[config.mk]
export PLATFORM = asap7
export DESIGN_NAME = swc_gen
export DESIGN_NICKNAME = d
export VERILOG_FILES = /design/src/rtl/swc_gen.sv
export SDC_FILE = /design/constraint.sdc
export NUM_CORES = 1
export LEC_CHECK = 0
export ABC_CLOCK_PERIOD_IN_PS = 990
export BUFFER_PORTS_ARGS = -buffer_cell BUFx2_ASAP7_75t_R
export CELL_PAD_IN_SITES_DETAIL_PLACEMENT = 1
export CELL_PAD_IN_SITES_GLOBAL_PLACEMENT = 2
export CORE_ASPECT_RATIO = 0.8
export CORE_UTILIZATION = 40
export CORNER = TC
export DETAILED_ROUTE_END_ITERATION = 7
export PLACE_DENSITY = 0.81
export SLEW_MARGIN = 40
export SYNTH_ARGS = -nofsm -noshare
export SYNTH_HDL_FRONTEND = slang
export SYNTH_SLANG_ARGS = --single-unit
[constraint.sdc]
# times in ps, capacitances in fF
create_clock -name clock -period 990 [get_ports clock]
set_input_delay 99 -clock clock [delete_from_list [all_inputs] [get_ports clock]]
set_output_delay 99 -clock clock [all_outputs]
set_load 1 [all_outputs]
[src/rtl/swc_gen.sv]
// rtl/swc_gen.sv - instruction-driven stopwatch/countdown counter with prescaler and auto-reload
//
// Purpose:
//    Counter of width 8*BYTES controlled by 16-bit instructions from the
//    sequencer. Supports byte-indexed counter/reload loads, single steps,
//    continuous up/down counting that stops at zero, and a periodic
//    auto-reload mode that emits a one-cycle tick on each reload. Continuous
//    steps are paced by an 8-bit prescaler (one step every pre+1 idle cycles).
//
// Ports:
//    clock    in   1        system clock, rising edge
//    reset    in   1        asynchronous active-low reset
//    inst     in   16       instruction {code[3:0], sel[3:0], imm[7:0]}
//    inst_en  in   1        instruction valid
//    counter  out  8*BYTES  current counter value
//    ready    out  1        counter == 0
//    tick     out  1        one-cycle pulse on auto-reload
//    busy     out  1        continuous mode active
//    error    out  1        sticky error flag (cleared only by reset)

module swc_gen #(
   parameter int BYTES = 3
) (
   input  logic                 clock,
   input  logic                 reset,
   input  logic [15:0]          inst,
   input  logic                 inst_en,
   output logic [8*BYTES-1:0]   counter,
   output logic                 ready,
   output logic                 tick,
   output logic                 busy,
   output logic                 error
);

   localparam int W = 8 * BYTES;
   localparam logic [4:0] BYTES_L = 5'(BYTES);

   localparam logic [3:0] OP_NOP = 4'd0;
   localparam logic [3:0] OP_LDC = 4'd1;
   localparam logic [3:0] OP_LDR = 4'd2;
   localparam logic [3:0] OP_LDP = 4'd3;
   localparam logic [3:0] OP_COU = 4'd4;
   localparam logic [3:0] OP_COD = 4'd5;
   localparam logic [3:0] OP_CCU = 4'd6;
   localparam logic [3:0] OP_CCD = 4'd7;
   localparam logic [3:0] OP_CCS = 4'd8;
   localparam logic [3:0] OP_CCR = 4'd9;
   localparam logic [3:0] OP_RLD = 4'd10;

   typedef enum logic [1:0] {
      ST_RESET = 2'd0,
      ST_READY = 2'd1,
      ST_ERROR = 2'd2
   } st_e;

   typedef enum logic [1:0] {
      MODE_NONE   = 2'd0,
      MODE_UP     = 2'd1,
      MODE_DOWN   = 2'd2,
      MODE_RELOAD = 2'd3
   } mode_e;

   st_e            st_q,   st_d;
   mode_e          mode_q, mode_d;
   logic [W-1:0]   cnt_q,  cnt_d;
   logic [W-1:0]   rld_q,  rld_d;
   logic [7:0]     pre_q,  pre_d;
   logic [7:0]     pcnt_q, pcnt_d;
   logic           tick_q, tick_d;

   // Instruction fields
   logic [3:0]     code;
   logic [3:0]     sel;
   logic [7:0]     imm;
   logic           sel_ok;

   assign code   = inst[15:12];
   assign sel    = inst[11:8];
   assign imm    = inst[7:0];
   assign sel_ok = ({1'b0, sel} < BYTES_L);

   logic [W-1:0]   cnt_inc;
   logic [W-1:0]   cnt_dec;
   logic           cnt_zero;

   assign cnt_inc  = cnt_q + W'(1);
   assign cnt_dec  = cnt_q - W'(1);
   assign cnt_zero = (cnt_q == '0);

   // Result of a prescaled step opportunity in the current continuous mode.
   // UP/DOWN halt once the counter sits at zero; RELOAD refills from rld and
   // flags a tick instead.
   logic [W-1:0]   step_cnt;
   mode_e          step_mode;
   logic           step_tick;

   always_comb begin
      step_cnt  = cnt_q;
      step_mode = mode_q;
      step_tick = 1'b0;
      case (mode_q)
         MODE_UP: begin
            if (cnt_zero) step_mode = MODE_NONE;
            else          step_cnt  = cnt_inc;
         end
         MODE_DOWN: begin
            if (cnt_zero) step_mode = MODE_NONE;
            else          step_cnt  = cnt_dec;
         end
         MODE_RELOAD: begin
            if (cnt_zero) begin
               step_cnt  = rld_q;
               step_tick = 1'b1;
            end else begin
               step_cnt  = cnt_dec;
            end
         end
         default: ;
      endcase
   end

   // Next-state logic
   always_comb begin
      st_d   = st_q;
      mode_d = mode_q;
      cnt_d  = cnt_q;
      rld_d  = rld_q;
      pre_d  = pre_q;
      pcnt_d = pcnt_q;
      tick_d = 1'b0;

      case (st_q)
         ST_RESET: begin
            // Instructions presented in the release cycle are dropped.
            st_d = ST_READY;
         end

         ST_READY: begin
            if (inst_en) begin
               // An instruction always takes the slot of a continuous step.
               case (code)
                  OP_NOP: ;
                  OP_LDC: begin
                     if (sel_ok) begin
                        for (int b = 0; b < BYTES; b++) begin
                           if ({1'b0, sel} == 5'(b)) cnt_d[8*b +: 8] = imm;
                        end
                        mode_d = MODE_NONE;
                     end else begin
                        st_d   = ST_ERROR;
                        cnt_d  = '0;
                        mode_d = MODE_NONE;
                     end
                  end
                  OP_LDR: begin
                     if (sel_ok) begin
                        for (int b = 0; b < BYTES; b++) begin
                           if ({1'b0, sel} == 5'(b)) rld_d[8*b +: 8] = imm;
                        end
                     end else begin
                        st_d   = ST_ERROR;
                        cnt_d  = '0;
                        mode_d = MODE_NONE;
                     end
                  end
                  OP_LDP: begin
                     pre_d  = imm;
                     pcnt_d = 8'd0;
                  end
                  OP_COU: begin
                     cnt_d  = cnt_inc;
                     mode_d = MODE_NONE;
                  end
                  OP_COD: begin
                     cnt_d  = cnt_dec;
                     mode_d = MODE_NONE;
                  end
                  // Continuous modes start with an unconditional immediate
                  // step; the zero checks only apply to later steps.
                  OP_CCU: begin
                     cnt_d  = cnt_inc;
                     pcnt_d = 8'd0;
                     mode_d = MODE_UP;
                  end
                  OP_CCD: begin
                     cnt_d  = cnt_dec;
                     pcnt_d = 8'd0;
                     mode_d = MODE_DOWN;
                  end
                  OP_CCR: begin
                     cnt_d  = cnt_dec;
                     pcnt_d = 8'd0;
                     mode_d = MODE_RELOAD;
                  end
                  OP_CCS: begin
                     mode_d = MODE_NONE;
                  end
                  OP_RLD: begin
                     cnt_d  = rld_q;
                     mode_d = MODE_NONE;
                  end
                  default: begin
                     st_d   = ST_ERROR;
                     cnt_d  = '0;
                     mode_d = MODE_NONE;
                  end
               endcase
            end else if (mode_q != MODE_NONE) begin
               if (pcnt_q == pre_q) begin
                  pcnt_d = 8'd0;
                  cnt_d  = step_cnt;
                  mode_d = step_mode;
                  tick_d = step_tick;
               end else begin
                  pcnt_d = pcnt_q + 8'd1;
               end
            end
         end

         default: begin
            // Error is sticky: hold the counter cleared until reset.
            st_d   = ST_ERROR;
            cnt_d  = '0;
            mode_d = MODE_NONE;
         end
      endcase
   end

   always_ff @(posedge clock or negedge reset) begin
      if (!reset) begin
         st_q   <= ST_RESET;
         mode_q <= MODE_NONE;
         cnt_q  <= '0;
         rld_q  <= '0;
         pre_q  <= 8'd0;
         pcnt_q <= 8'd0;
         tick_q <= 1'b0;
      end else begin
         st_q   <= st_d;
         mode_q <= mode_d;
         cnt_q  <= cnt_d;
         rld_q  <= rld_d;
         pre_q  <= pre_d;
         pcnt_q <= pcnt_d;
         tick_q <= tick_d;
      end
   end

   assign counter = cnt_q;
   assign ready   = cnt_zero;
   assign tick    = tick_q;
   assign busy    = (mode_q != MODE_NONE) && (st_q == ST_READY);
   assign error   = (st_q == ST_ERROR);

endmodule

# Word-level counts from Yosys, hierarchy flattened
# Cells that the tools add are included.
# classes
n_reduce_logical	25
n_eq_ne	35
order_cmp	1
add_sub_neg	3
muxes	36
bitwise	1
# op_table
cell	n
$mux W24	8
$pmux W24 S6	1
$pmux W24 S3	1
$mux W8	7
$pmux W24 S2	1
$reduce_and A9 Y1	3
$add A24 B1 Y24 const B	1
$logic_not A24 Y1	1
$sub A24 B1 Y24 const B	1
$ne A3 B3 Y1 const B	7
$eq A4 B3 Y1 const B	4
$mux W2	8
$ne A5 B5 Y1 const B	3
$reduce_and A5 Y1	3
$eq A4 B2 Y1 const B	3
$eq A4 B4 Y1 const B	3
$ne A4 B4 Y1 const B	3
$pmux W2 S2	3
$pmux W2 S5	1
$reduce_and A3 Y1	3
$reduce_or A9 Y1	1
$add A8 B1 Y8 const B	1
$eq A4 B1 Y1 const B	2
$eq A8 B8 Y1	1
other kinds (15)	31
# word_totals
elab_cells	112
inputBits	19
out_inout_bits	28
ff_bits	69

# Depth between registers and ports, before layout
# Gate-level depths: netlist of run 1.
# depth
ltp_word	7
mapped_depth	10

# Worst setup path before layout of run 1
# OpenSTA, ideal clock, no wires.
# synth_path
kind	input to register
startpoint	input inst_en
endpoint	register cnt_q[16], in the netlist counter[16]
slack_ps	609.0
arrival_ps	361.7
setup_time_ps	19.3
required_ps	970.7
path_buffers	2
path_stages	8
cell_sequence	BUFx2 > INVx1 > OR5x1 > OR2x2 > OR3x1 > BUFx2 > NAND3x2 > OA31x2
# synth_between
elab_chain_len	2
# synth_lines
element	line_no	text
start, declared	27	input logic inst_en,
$ne A5 B5 Y1 (no source line) (tied with other cells)	n/a	
$reduce_and A9 Y1 (no source line) or $pmux W24 S2 (tied branches)	n/a	
end signal, assigned	241	cnt_q <= cnt_d;
end, declared	65	logic [W-1:0] cnt_q, cnt_d;
# Parallel ways exist; a longest one is shown, timed or not.
# A chain may end at the register's enable or synchronous reset.

# Worst setup path after layout of run 1
# layout_path
startpoint	register cnt_q[0], in the netlist counter[0]
endpoint	register cnt_q[6], in the netlist counter[6]
# layout_between
elab_chain_len	7
# layout_lines
element	line_no	text
$sub A24 B1 Y24 (tied with other cells)	87	assign cnt_dec = cnt_q - W'(1);
$mux W24, on equally long branches	111, 103, 107	
$pmux W24 S3	101	case (mode_q)
$mux W24	209	if (pcnt_q == pre_q) begin
$mux W24	208	end else if (mode_q != MODE_NONE) begin
$mux W24	139	if (inst_en) begin
$pmux W24 S2	132	case (st_q)
# Parallel ways exist; a longest one is shown, timed or not. The select of a mux whose other input is x is not followed.

==> summary.txt, run 1 <==
Status
  • Outcome: finished clean

Synthesis
  • Total number of yosys warnings: 1
  • Netlist Area Pre-Place: around 97 µm²
  • Post-synthesis sequential area ratio: 0.269
  • Post-Syn Instances: 706
  • Yosys cell types: slightly above 40
  • Ys flop type: DFFASRHQNx1
  • Async SR Flop Fraction: 1.00
  • Syn avg cell area: approximately 0.14 µm²
  • Seq cells post-synth: 69

STA
  • Tcrit/Tclk final: 0.551
  • Pins Over Slew Limit: 0
  • Setup violators final: 0
  • Maximum operating frequency: 1.83 GHz
  • Final hold viol count: 0
  • RSZ-0062 raised after global routing: no
  • Max_slew headroom: 0.462
  • Period minus WS final: ~550 ps
  • Worst Tran Pin Value: 172 ps
  • TNS Setup: 0 ps
  • Worst Clk Skew: between 5 and 6 ps

Finish
  • P&R area growth vs syn: 8.94%
  • Ratio of cells with drive above 1 in the final layout: 0.388
  • N_diodes: 0
  • Commonest cells after routing, fill and taps aside: OA21x2, DFFASRHQNx1, TIEHIx1
  • Commonest non-fill, non-tap cell in the layout: OA21x2
  • Fin cells: 894
  • Core Util, Final: 0.442
  • Final net count: 806
  • # fillers: about 1,500

Placement
  • GP Congestion: around 0.59
  • # port buffers: 46
  • Dpl hpwl: around 2000 µm
  • Placed Cells: 868

Route
  • Drt total wl: 2710 µm
  • Vias/cell: 8.54
  • Routed len/inst: 3.03 µm
  • 1st-pass router iterations: 4
  • Antenna-violating nets left: 0
  • DRC violations left: 0
  • Vias: around 7,600
  • Initial DRC Count: about 240

Clocking
  • Clock transition at path regs: between 20 and 30 ps
  • # resized after CTS: 0
  • Htree depth: 3
  • Clock tree buffer depth: 2
  • CTS sink count: ~70
  • Post-CTS Setup Bufs: 0
  • Clock Root Buffer: BUFx4
  • CTS buffer count: 9
  • Post-CTS Hold Fix Bufs: 0
  • CTS tree: done
  • Worst skew pair latency: 69 ps

Power and ir drop
  • Worst VDD drop: 505 µV
  • PnR Total Power: between 100 and 150 µW
  • P_leak: ~100 nW
  • PD cells: 1290 nW/µm²

Floorplanning
  • Die ar.: ~310 µm²
  • Die X: 19.4 µm
  • Core Area: ~240 µm²
  • Vert. Die Dim: 15.9 µm
  • Num rows: just over 50
  • Initial core utilization: 0.405
  • Boundary pin count: 47

Critical path
  • Critical Path AT: 596 ps
  • Reg2reg start: counter[0]
  • Crit path kind: flip-flop to flip-flop
  • Worst R2R End: counter[6]
  • Critical path fanouts, max: 16
  • CP Capture Type: flip-flop
  • Reg-to-reg slack, setup: about 440 ps
  • CP max stage cell: AND4x1
  • Largest stage delay on the critical path: a little over 100 ps
  • R2R depth: 9
  • Cell Chain, Critical Path: AND4x1 -> AND4x1 -> AO31x2 -> AOI21x1 -> BUFx6f -> BUFx6f -> BUFx3 -> NAND3x2 -> OA31x2
  • CP required: approximately 1000 ps
  • Crit start category: flip-flop
  • Worst Setup SP: counter[0]

Job
  • Max-Cap Viols: 0

GRT
  • M2 usage: 0.264
  • GR Util M4: 0.0279
  • Tot GR Track Use: 0.106
  • First-pass GRT wire length: roughly 4000 µm
  • Gr busiest metal: M2
  • Number of global-route vias before repair: 6,903
  • Largest net degree at the start of global routing: 50
  • M3 GRT Util: 0.203
  • Grt total ovfl: 0

Worst hold path
  • Worst Hold Class: input pin to asynchronous set/reset pin
[cell families (layout without fill, tap and decap cells)]
family | count (synthesis) | in the layout | synth area share
XOR/XNOR | 34 | 34 | 0.0565
flip-flops | 69 | 69 | 0.269
AO/OA/AOI/OAI | 252 | 252 | 0.362
AND/OR/NAND/NOR | 218 | 218 | 0.223
other | 1 | 69 | 0.000451
buffers and inverters | 132 | 150 | 0.0886
[report_power, final]
| part | total (mW) | switching (mW) | internal, mW |
|---|---|---|---|
| sequential | 0.0603 | 0.000923 | 0.0593 |
| combinational | 0.0178 | 0.0109 | 0.00679 |
| clock | 0.0587 | 0.0380 | 0.0207 |
[how the worst max path moves through the flow]
stage / end / slack [ps] / depth (start not counted)
floorplan: counter[16] / 609 / 8
global placement: counter[15] / 448 / 8
detailed placement: counter[15] / 442 / 7
CTS: counter[15] / 436 / 7
global route: counter[15] / 433 / 9
finish: counter[6] / 445 / 9
[layer usage]
layer / share of wire / wire length, µm
M2: 0.42 / 1130
M7: 0 / 0
M4: 0.10 / 281
M3: 0.46 / 1250
M6: 0 / 0
M5: 0.017 / 47
[synth_stat cells, types with 4 or more instances]
library cell / number / area share
AND2x2: 29 / 0.026
XNOR2x2: 30 / 0.050
AO32x1: 8 / 0.0096
OA21x2: 71 / 0.075
OA31x2: 25 / 0.056
NAND2x1: 50 / 0.045
INVx1: 66 / 0.030
AO21x1: 27 / 0.024
AND5x1: 8 / 0.0096
AO221x1: 12 / 0.018
BUFx2: 46 / 0.035
AND4x1: 18 / 0.019
OR4x1: 12 / 0.013
OAI21x1: 24 / 0.029
BUFx6f: 4 / 0.0060
NAND3x1: 5 / 0.0083
AOI21x1: 5 / 0.0060
BUFx3: 13 / 0.012
OR5x1: 12 / 0.014
AO31x2: 27 / 0.065
OR3x1: 22 / 0.020
DFFASRHQNx1: 69 / 0.27
AO22x1: 23 / 0.031
NOR2x1: 4 / 0.0036
AO222x2: 14 / 0.025
OA211x2: 8 / 0.0096
AND3x1: 41 / 0.037
OR2x2: 10 / 0.0090
[area by class of cell]
class	count	area [µm²]	share of cell area
Multi-Input combinational cell	504	62.3	0.589
Sequential cell	69	26.2	0.247
Timing Repair Buffer	68	6.42	0.0607
Clock buffer	9	0.919	0.00868
Tap cell	102	2.97	0.0281
Clock inverter	7	1.11	0.0105
Inverter	66	2.89	0.0273
Tie cell	69	3.02	0.0285
[worst max-delay path, delay by kind of cell, from the launching register on]
family	cells	cell delay, ps
AO/OA/AOI/OAI	3	101
AND/OR/NAND/NOR	3	218
buffers and inverters	3	94
flip-flops	1	99
[flip-flops by register name (all words and copies together), names as in the netlist]
name     count
tick         1
rld_q       24
pre_q        8
mode_q       2
pcnt_q       8
counter     24
st_q         2
[stage by stage]
stage / setup slack (ps) / hold WS, ps / cell area [µm²]
after floorplan: 609 / 69.0 / 100
after global placement: 448 / 70.6 / 101
after detailed placement: 442 / 70.8 / 102
after CTS: 436 / 41.4 / 104
after global routing: 433 / 40.0 / 106
final: 445 / 39.1 / 106
Note: power is estimated with default switching activity, not from simulation.
==> inputs of run 2 (changes only) <==
--- a/config.mk
+++ b/config.mk
@@ -5,7 +5,7 @@
 export SDC_FILE = /design/constraint.sdc
 export NUM_CORES = 1
 export LEC_CHECK = 0
-export ABC_CLOCK_PERIOD_IN_PS = 990
+export ABC_CLOCK_PERIOD_IN_PS = 538
 export BUFFER_PORTS_ARGS = -buffer_cell BUFx2_ASAP7_75t_R
 export CELL_PAD_IN_SITES_DETAIL_PLACEMENT = 1
 export CELL_PAD_IN_SITES_GLOBAL_PLACEMENT = 2
==> constraint.sdc (replaced) <==
# times in ps, capacitances in fF
create_clock -name clock -period 538 [get_ports clock]
set_input_delay 53.8 -clock clock [delete_from_list [all_inputs] [get_ports clock]]
set_output_delay 53.8 -clock clock [all_outputs]
set_load 1 [all_outputs]
==> summary.txt, run 2 (synthesis results as in run 1) <==
Critical path
  • Cell Chain, Critical Path: AND4x1 -> AND5x1 -> AOI21x1 -> AO222x2 -> AO22x1 -> OA21x2
  • CP max stage cell: DFFASRHQNx1
  • Crit start category: flip-flop
  • Largest stage delay on the critical path: between 90 and 100 ps
  • Critical path fanouts, max: 22
  • CP required: 601 ps
  • Critical Path AT: 491 ps
  • CP Capture Type: flip-flop
  • Crit path kind: flip-flop to flip-flop

STA
  • RSZ-0062 raised after global routing: no
  • Worst Clk Skew: 5.59 ps
  • Fin worst setup slack: approximately 110 ps
  • Final hold viol count: 0
  • TNS Setup: 0 ps
  • Tcrit/Tclk final: 0.796
  • Maximum operating frequency: between 2 and 2.5 GHz
  • Setup violators final: 0
  • Max_slew headroom: 0.446
  • Period minus WS final: roughly 430 ps
  • Pins Over Slew Limit: 0
  • Worst Tran Pin Value: roughly 180 ps

Clocking
  • Htree depth: 3
  • Post-CTS Setup Bufs: 0
  • CTS tree: done
  • CTS sink count: 69
  • CTS buffer count: 9
  • Worst skew pair latency: 69 ps
  • Clock Root Buffer: BUFx4
  • Clock tree buffer depth: 2
  • Clock transition at path regs: roughly 32 ps

Placement
  • Pre-CTS WS: 120 ps
  • Placed Area: between 100 and 150 µm²
  • # port buffers: 46
  • GP Congestion: approximately 0.6
  • Dpl hpwl: 1990 µm

Status
  • Outcome: finished clean

GRT
  • Grt total ovfl: 0
  • Number of global-route vias before repair: a little over 7,000
  • Largest net degree at the start of global routing: 48
  • Tot GR Track Use: 0.109
  • First-pass GRT wire length: approximately 4100 µm

Floorplanning
  • Die ar.: 309 µm²
  • Vert. Die Dim: between 15 and 20 µm
  • Boundary pin count: 47
  • Num rows: 51
  • Die X: 19.4 µm
  • Initial core utilization: 0.405
  • Core Area: ~240 µm²

Route
  • 1st-pass router iterations: 4
  • DRT M2 WL: around 1100 µm
  • Vias/cell: between 8 and 9
  • Initial DRC Count: ~140
  • Routed length on M4: roughly 320 µm
  • Drt total wl: about 2800 µm
  • Routed len/inst: roughly 3.1 µm
  • Antenna-violating nets left: 0
  • DRC violations left: 0
  • M3 routed WL: between 1000 and 1500 µm
  • Top layer in use: M6
  • Vias: between 7,000 and 8,000

Finish
  • Finished Cell Area: 105 µm²
  • Reg area: about 26 µm²
  • Final net count: 806
  • N_diodes: 0
  • Commonest non-fill, non-tap cell in the layout: OA21x2
  • Ratio of cells with drive above 1 in the final layout: 0.388
  • P&R area growth vs syn: 8.62%
  • # fillers: approximately 1,500
  • Multi-input logic area: roughly 62 µm²
  • Commonest cells after routing, fill and taps aside: OA21x2, DFFASRHQNx1, TIEHIx1

Power and ir drop
  • Clock power share: 0.455
  • Logic pwr share: 0.122
  • Worst VDD drop: roughly 1200 µV
  • Int Pwr: between 150 and 200 µW
  • P_leak: about 100 nW
  • Sequential Power Share: 0.423
  • PD cells: between 2000 and 2500 nW/µm²
  • P_sw: about 100 µW
  • Switch share: 0.381

Job
  • Max-Cap Viols: 0

Worst hold path
  • Worst Hold Class: input pin to asynchronous set/reset pin
==> run 2: layer usage <==
metal  global-route usage  up-vias
M1                      -     2702
M2                  0.260     4474
M3                  0.221      549
M4                 0.0308       55
M5                 0.0164        4
M6                      0        0
M7                      0        -
==> run 2: power by group through the flow <==
stage               clock network, mW  logic (mW)  registers (mW)
detailed placement                  0      0.0313           0.115
CTS                             0.121      0.0314           0.111
global placement                    0      0.0306           0.115
global route                    0.125      0.0337           0.111
floorplan                           0      0.0205           0.114
finish                          0.119      0.0319           0.111
==> run 2: path summary, 6_finish.rpt <==
kind	startpoint	to	slack, ps	cells after the start
setup / recovery	counter[6]	counter[12]	110	6
hold / removal	reset	counter[22]	12	2
setup reg to reg	counter[6]	counter[12]	110	6
hold reg to reg	rld_q[3]	rld_q[3]	70	2
max in group asynchronous	reset	rld_q[15]	397	3
min in group clock	inst[7]	rld_q[7]	17	2
==> run 2: worst max-delay path, delay by kind of cell (launching register included) <==
family | cells | cell delay, ps
AND/OR/NAND/NOR | 2 | 125
flip-flops | 1 | 100
AO/OA/AOI/OAI | 4 | 187
==> run 2: what timing repair did <==
item                                   4_1_cts  5_1_grt
hold buffers                                 1        0
endpoints found under the hold margin        4        0
gates resized for setup                      0        0
==> run 2: metrics by stage <==
stage	total power, mW	std cells	util	hold slack [ps]
5_1_grt	0.270	894	0.440	12.7
2_1_floorplan	0.135	774	-	32.6
4_1_cts	0.263	890	0.438	14.1
3_3_place_gp	0.145	870	0.426	70.5
6_report	0.262	894	0.440	12.0
3_5_place_dp	0.146	873	0.428	70.8
==> run 2: layout make-up <==
class	count	share of cell area
clock buffers	9	0.00871
clock inverters	7	0.0147
inverters	66	0.0274
multi-input cells	504	0.591
flip-flops and latches	69	0.248
well taps	102	0.0282
tie cells	69	0.0286
repair buffers	68	0.0538
==> inputs of run 3 (changes only) <==
--- a/config.mk
+++ b/config.mk
@@ -5,12 +5,12 @@
 export SDC_FILE = /design/constraint.sdc
 export NUM_CORES = 1
 export LEC_CHECK = 0
-export ABC_CLOCK_PERIOD_IN_PS = 538
+export ABC_CLOCK_PERIOD_IN_PS = 390
 export BUFFER_PORTS_ARGS = -buffer_cell BUFx2_ASAP7_75t_R
 export CELL_PAD_IN_SITES_DETAIL_PLACEMENT = 1
 export CELL_PAD_IN_SITES_GLOBAL_PLACEMENT = 2
 export CORE_ASPECT_RATIO = 0.8
-export CORE_UTILIZATION = 40
+export CORE_UTILIZATION = 38
 export CORNER = TC
 export DETAILED_ROUTE_END_ITERATION = 7
 export PLACE_DENSITY = 0.81
==> constraint.sdc (replaced) <==
# times in ps, capacitances in fF
create_clock -name clock -period 390 [get_ports clock]
set_input_delay 39 -clock clock [delete_from_list [all_inputs] [get_ports clock]]
set_output_delay 39 -clock clock [all_outputs]
set_load 1 [all_outputs]
==> summary.txt, run 3 (synthesis results as in run 1) <==
Critical path
  • Crit path buffers/inverters: 0
  • CP Capture Type: flip-flop
  • Critical Path AT: about 430 ps
  • Crit path kind: flip-flop to flip-flop
  • CP top delay family: simple AND/OR/NAND/NOR gates
  • Largest stage delay on the critical path: slightly above 90 ps
  • CP required: 439 ps
  • Cell Chain, Critical Path: AND3x1 -> AND4x1 -> AND5x1 -> AO32x1 -> OA21x2 -> OA31x2
  • CP max stage cell: DFFASRHQNx1
  • Critical path fanouts, max: 14
  • Crit start category: flip-flop

Finish
  • # fillers: between 1,500 and 2,000
  • Commonest cells after routing, fill and taps aside: OA21x2, DFFASRHQNx1, TIEHIx1
  • P&R area growth vs syn: 10.5%
  • Commonest non-fill, non-tap cell in the layout: OA21x2
  • Ratio of cells with drive above 1 in the final layout: 0.410
  • Reg area: 26.2 µm²
  • N_diodes: 0
  • Fin cells: roughly 900
  • Multi-input logic area: 62.3 µm²
  • Final net count: between 800 and 900

Clocking
  • Clock transition at path regs: roughly 26 ps
  • Worst skew pair latency: 68 ps
  • Post-CTS Setup Bufs: 0
  • CTS tree: done
  • CTS sink count: 69
  • CTS buffer count: 9
  • Clock tree buffer depth: 2
  • Htree depth: 3
  • Clock Root Buffer: BUFx4
  • # resized after CTS: 0

Power and ir drop
  • Worst VDD drop: between 1500 and 2000 µV
  • Switch share: 0.332
  • PnR Total Power: 352 µW
  • P_sw: around 120 µW
  • Sequential Power Share: 0.434
  • Clock power share: 0.440
  • P_leak: between 100 and 150 nW
  • PD cells: between 3000 and 4000 nW/µm²
  • Logic pwr share: 0.126
  • Int Pwr: 235 µW

Floorplanning
  • Die ar.: ~320 µm²
  • Num rows: 52
  • Vert. Die Dim: 16.3 µm
  • Boundary pin count: 47
  • Initial core utilization: 0.388
  • Core Area: about 250 µm²
  • Die X: about 20 µm

STA
  • RSZ-0062 raised after global routing: no
  • Max_slew headroom: 0.525
  • Worst Clk Skew: about 5.8 ps
  • Maximum operating frequency: 2.61 GHz
  • Pins Over Slew Limit: 0
  • Final hold viol count: 0
  • Tcrit/Tclk final: 0.984
  • Worst Tran Pin Value: between 150 and 200 ps
  • Setup violators final: 0
  • TNS Setup: 0 ps
  • Period minus WS final: around 380 ps

Route
  • DRC violations left: 0
  • Antenna-violating nets left: 0
  • Initial DRC Count: about 190
  • Routed len/inst: between 3 and 4 µm
  • 1st-pass router iterations: 5
  • Vias: 8,023
  • Drt total wl: 2850 µm
  • Vias/cell: between 8 and 9

Placement
  • GP Congestion: ~0.60
  • Dpl hpwl: a little over 2000 µm
  • Placed Cells: 910
  • # port buffers: 46

GRT
  • M2 usage: 0.259
  • Tot GR Track Use: 0.106
  • First-pass GRT wire length: 4160 µm
  • M3 GRT Util: 0.207
  • GR Util M4: 0.0278
  • Grt total ovfl: 0
  • Gr busiest metal: M2
  • Largest net degree at the start of global routing: 42
  • Number of global-route vias before repair: roughly 7,300

Worst hold path
  • Worst Hold Class: input pin to flip-flop

Status
  • Outcome: finished clean

Job
  • Max-Cap Viols: 0
run 3: area by class of cell:
class / count / area share
Clock buffer: 11 / 0.0124
Tie cell: 69 / 0.0281
Tap cell: 104 / 0.0283
Clock inverter: 4 / 0.00340
Multi-Input combinational cell: 504 / 0.581
Sequential cell: 69 / 0.244
Inverter: 66 / 0.0269
Timing Repair Buffer: 99 / 0.0765
run 3: worst reg2reg max path: stages, from the launching register on:
cell and delay [ps]:
DFFASRHQNx1 92, AND3x1 40, AND4x1 44, AND5x1 90, AO32x1 50, OA21x2 24, OA31x2 25
run 3: final timing paths:
| kind | to | cells after the start | slack, ps | start |
|---|---|---|---|---|
| setup / recovery | counter[15] | 6 | 6 | counter[6] |
| hold / removal | st_q[1] | 3 | 6 | inst_en |
| setup reg to reg | counter[15] | 6 | 6 | counter[6] |
| hold reg to reg | rld_q[3] | 2 | 70 | rld_q[3] |
| max in group asynchronous | counter[0] | 3 | 269 | reset |
| min in group asynchronous | counter[19] | 2 | 9 | reset |
run 3: routing by layer:
| metal | vias to the layer above | wire (µm) |
|---|---|---|
| M3 | 552 | 1330 |
| M7 | - | 0 |
| M6 | 0 | 0 |
| M2 | 4645 | 1140 |
| M4 | 64 | 314 |
| M5 | 0 | 59 |
| M1 | 2762 | - |
run 3: repair_timing:
action | CTS | global route
endpoints found under the setup margin | 0 | 0
hold endpoints to repair | 28 | 0
hold buffers | 1 | 0
run 3: power groups by stage:
stage,Clock (mW),Sequential (mW),Combinational [mW]
after floorplan,0,0.158,0.0283
after global placement,0,0.158,0.0433
after detailed placement,0,0.158,0.0440
after CTS,0.158,0.153,0.0442
after global routing,0.165,0.153,0.0467
final,0.155,0.153,0.0444
run 3: through the flow:
stage | utilization | instance area, µm² | hold WS [ps] | worst slack [ps]
after floorplan | - | 100 | 17.8 | 48.2
after global placement | 0.422 | 106 | 68.2 | 26.1
after detailed placement | 0.422 | 106 | 70.3 | 20.6
after CTS | 0.429 | 107 | 2.08 | 14.8
after global routing | 0.429 | 107 | 1.62 | 2.32
final | 0.429 | 107 | 5.78 | 6.42
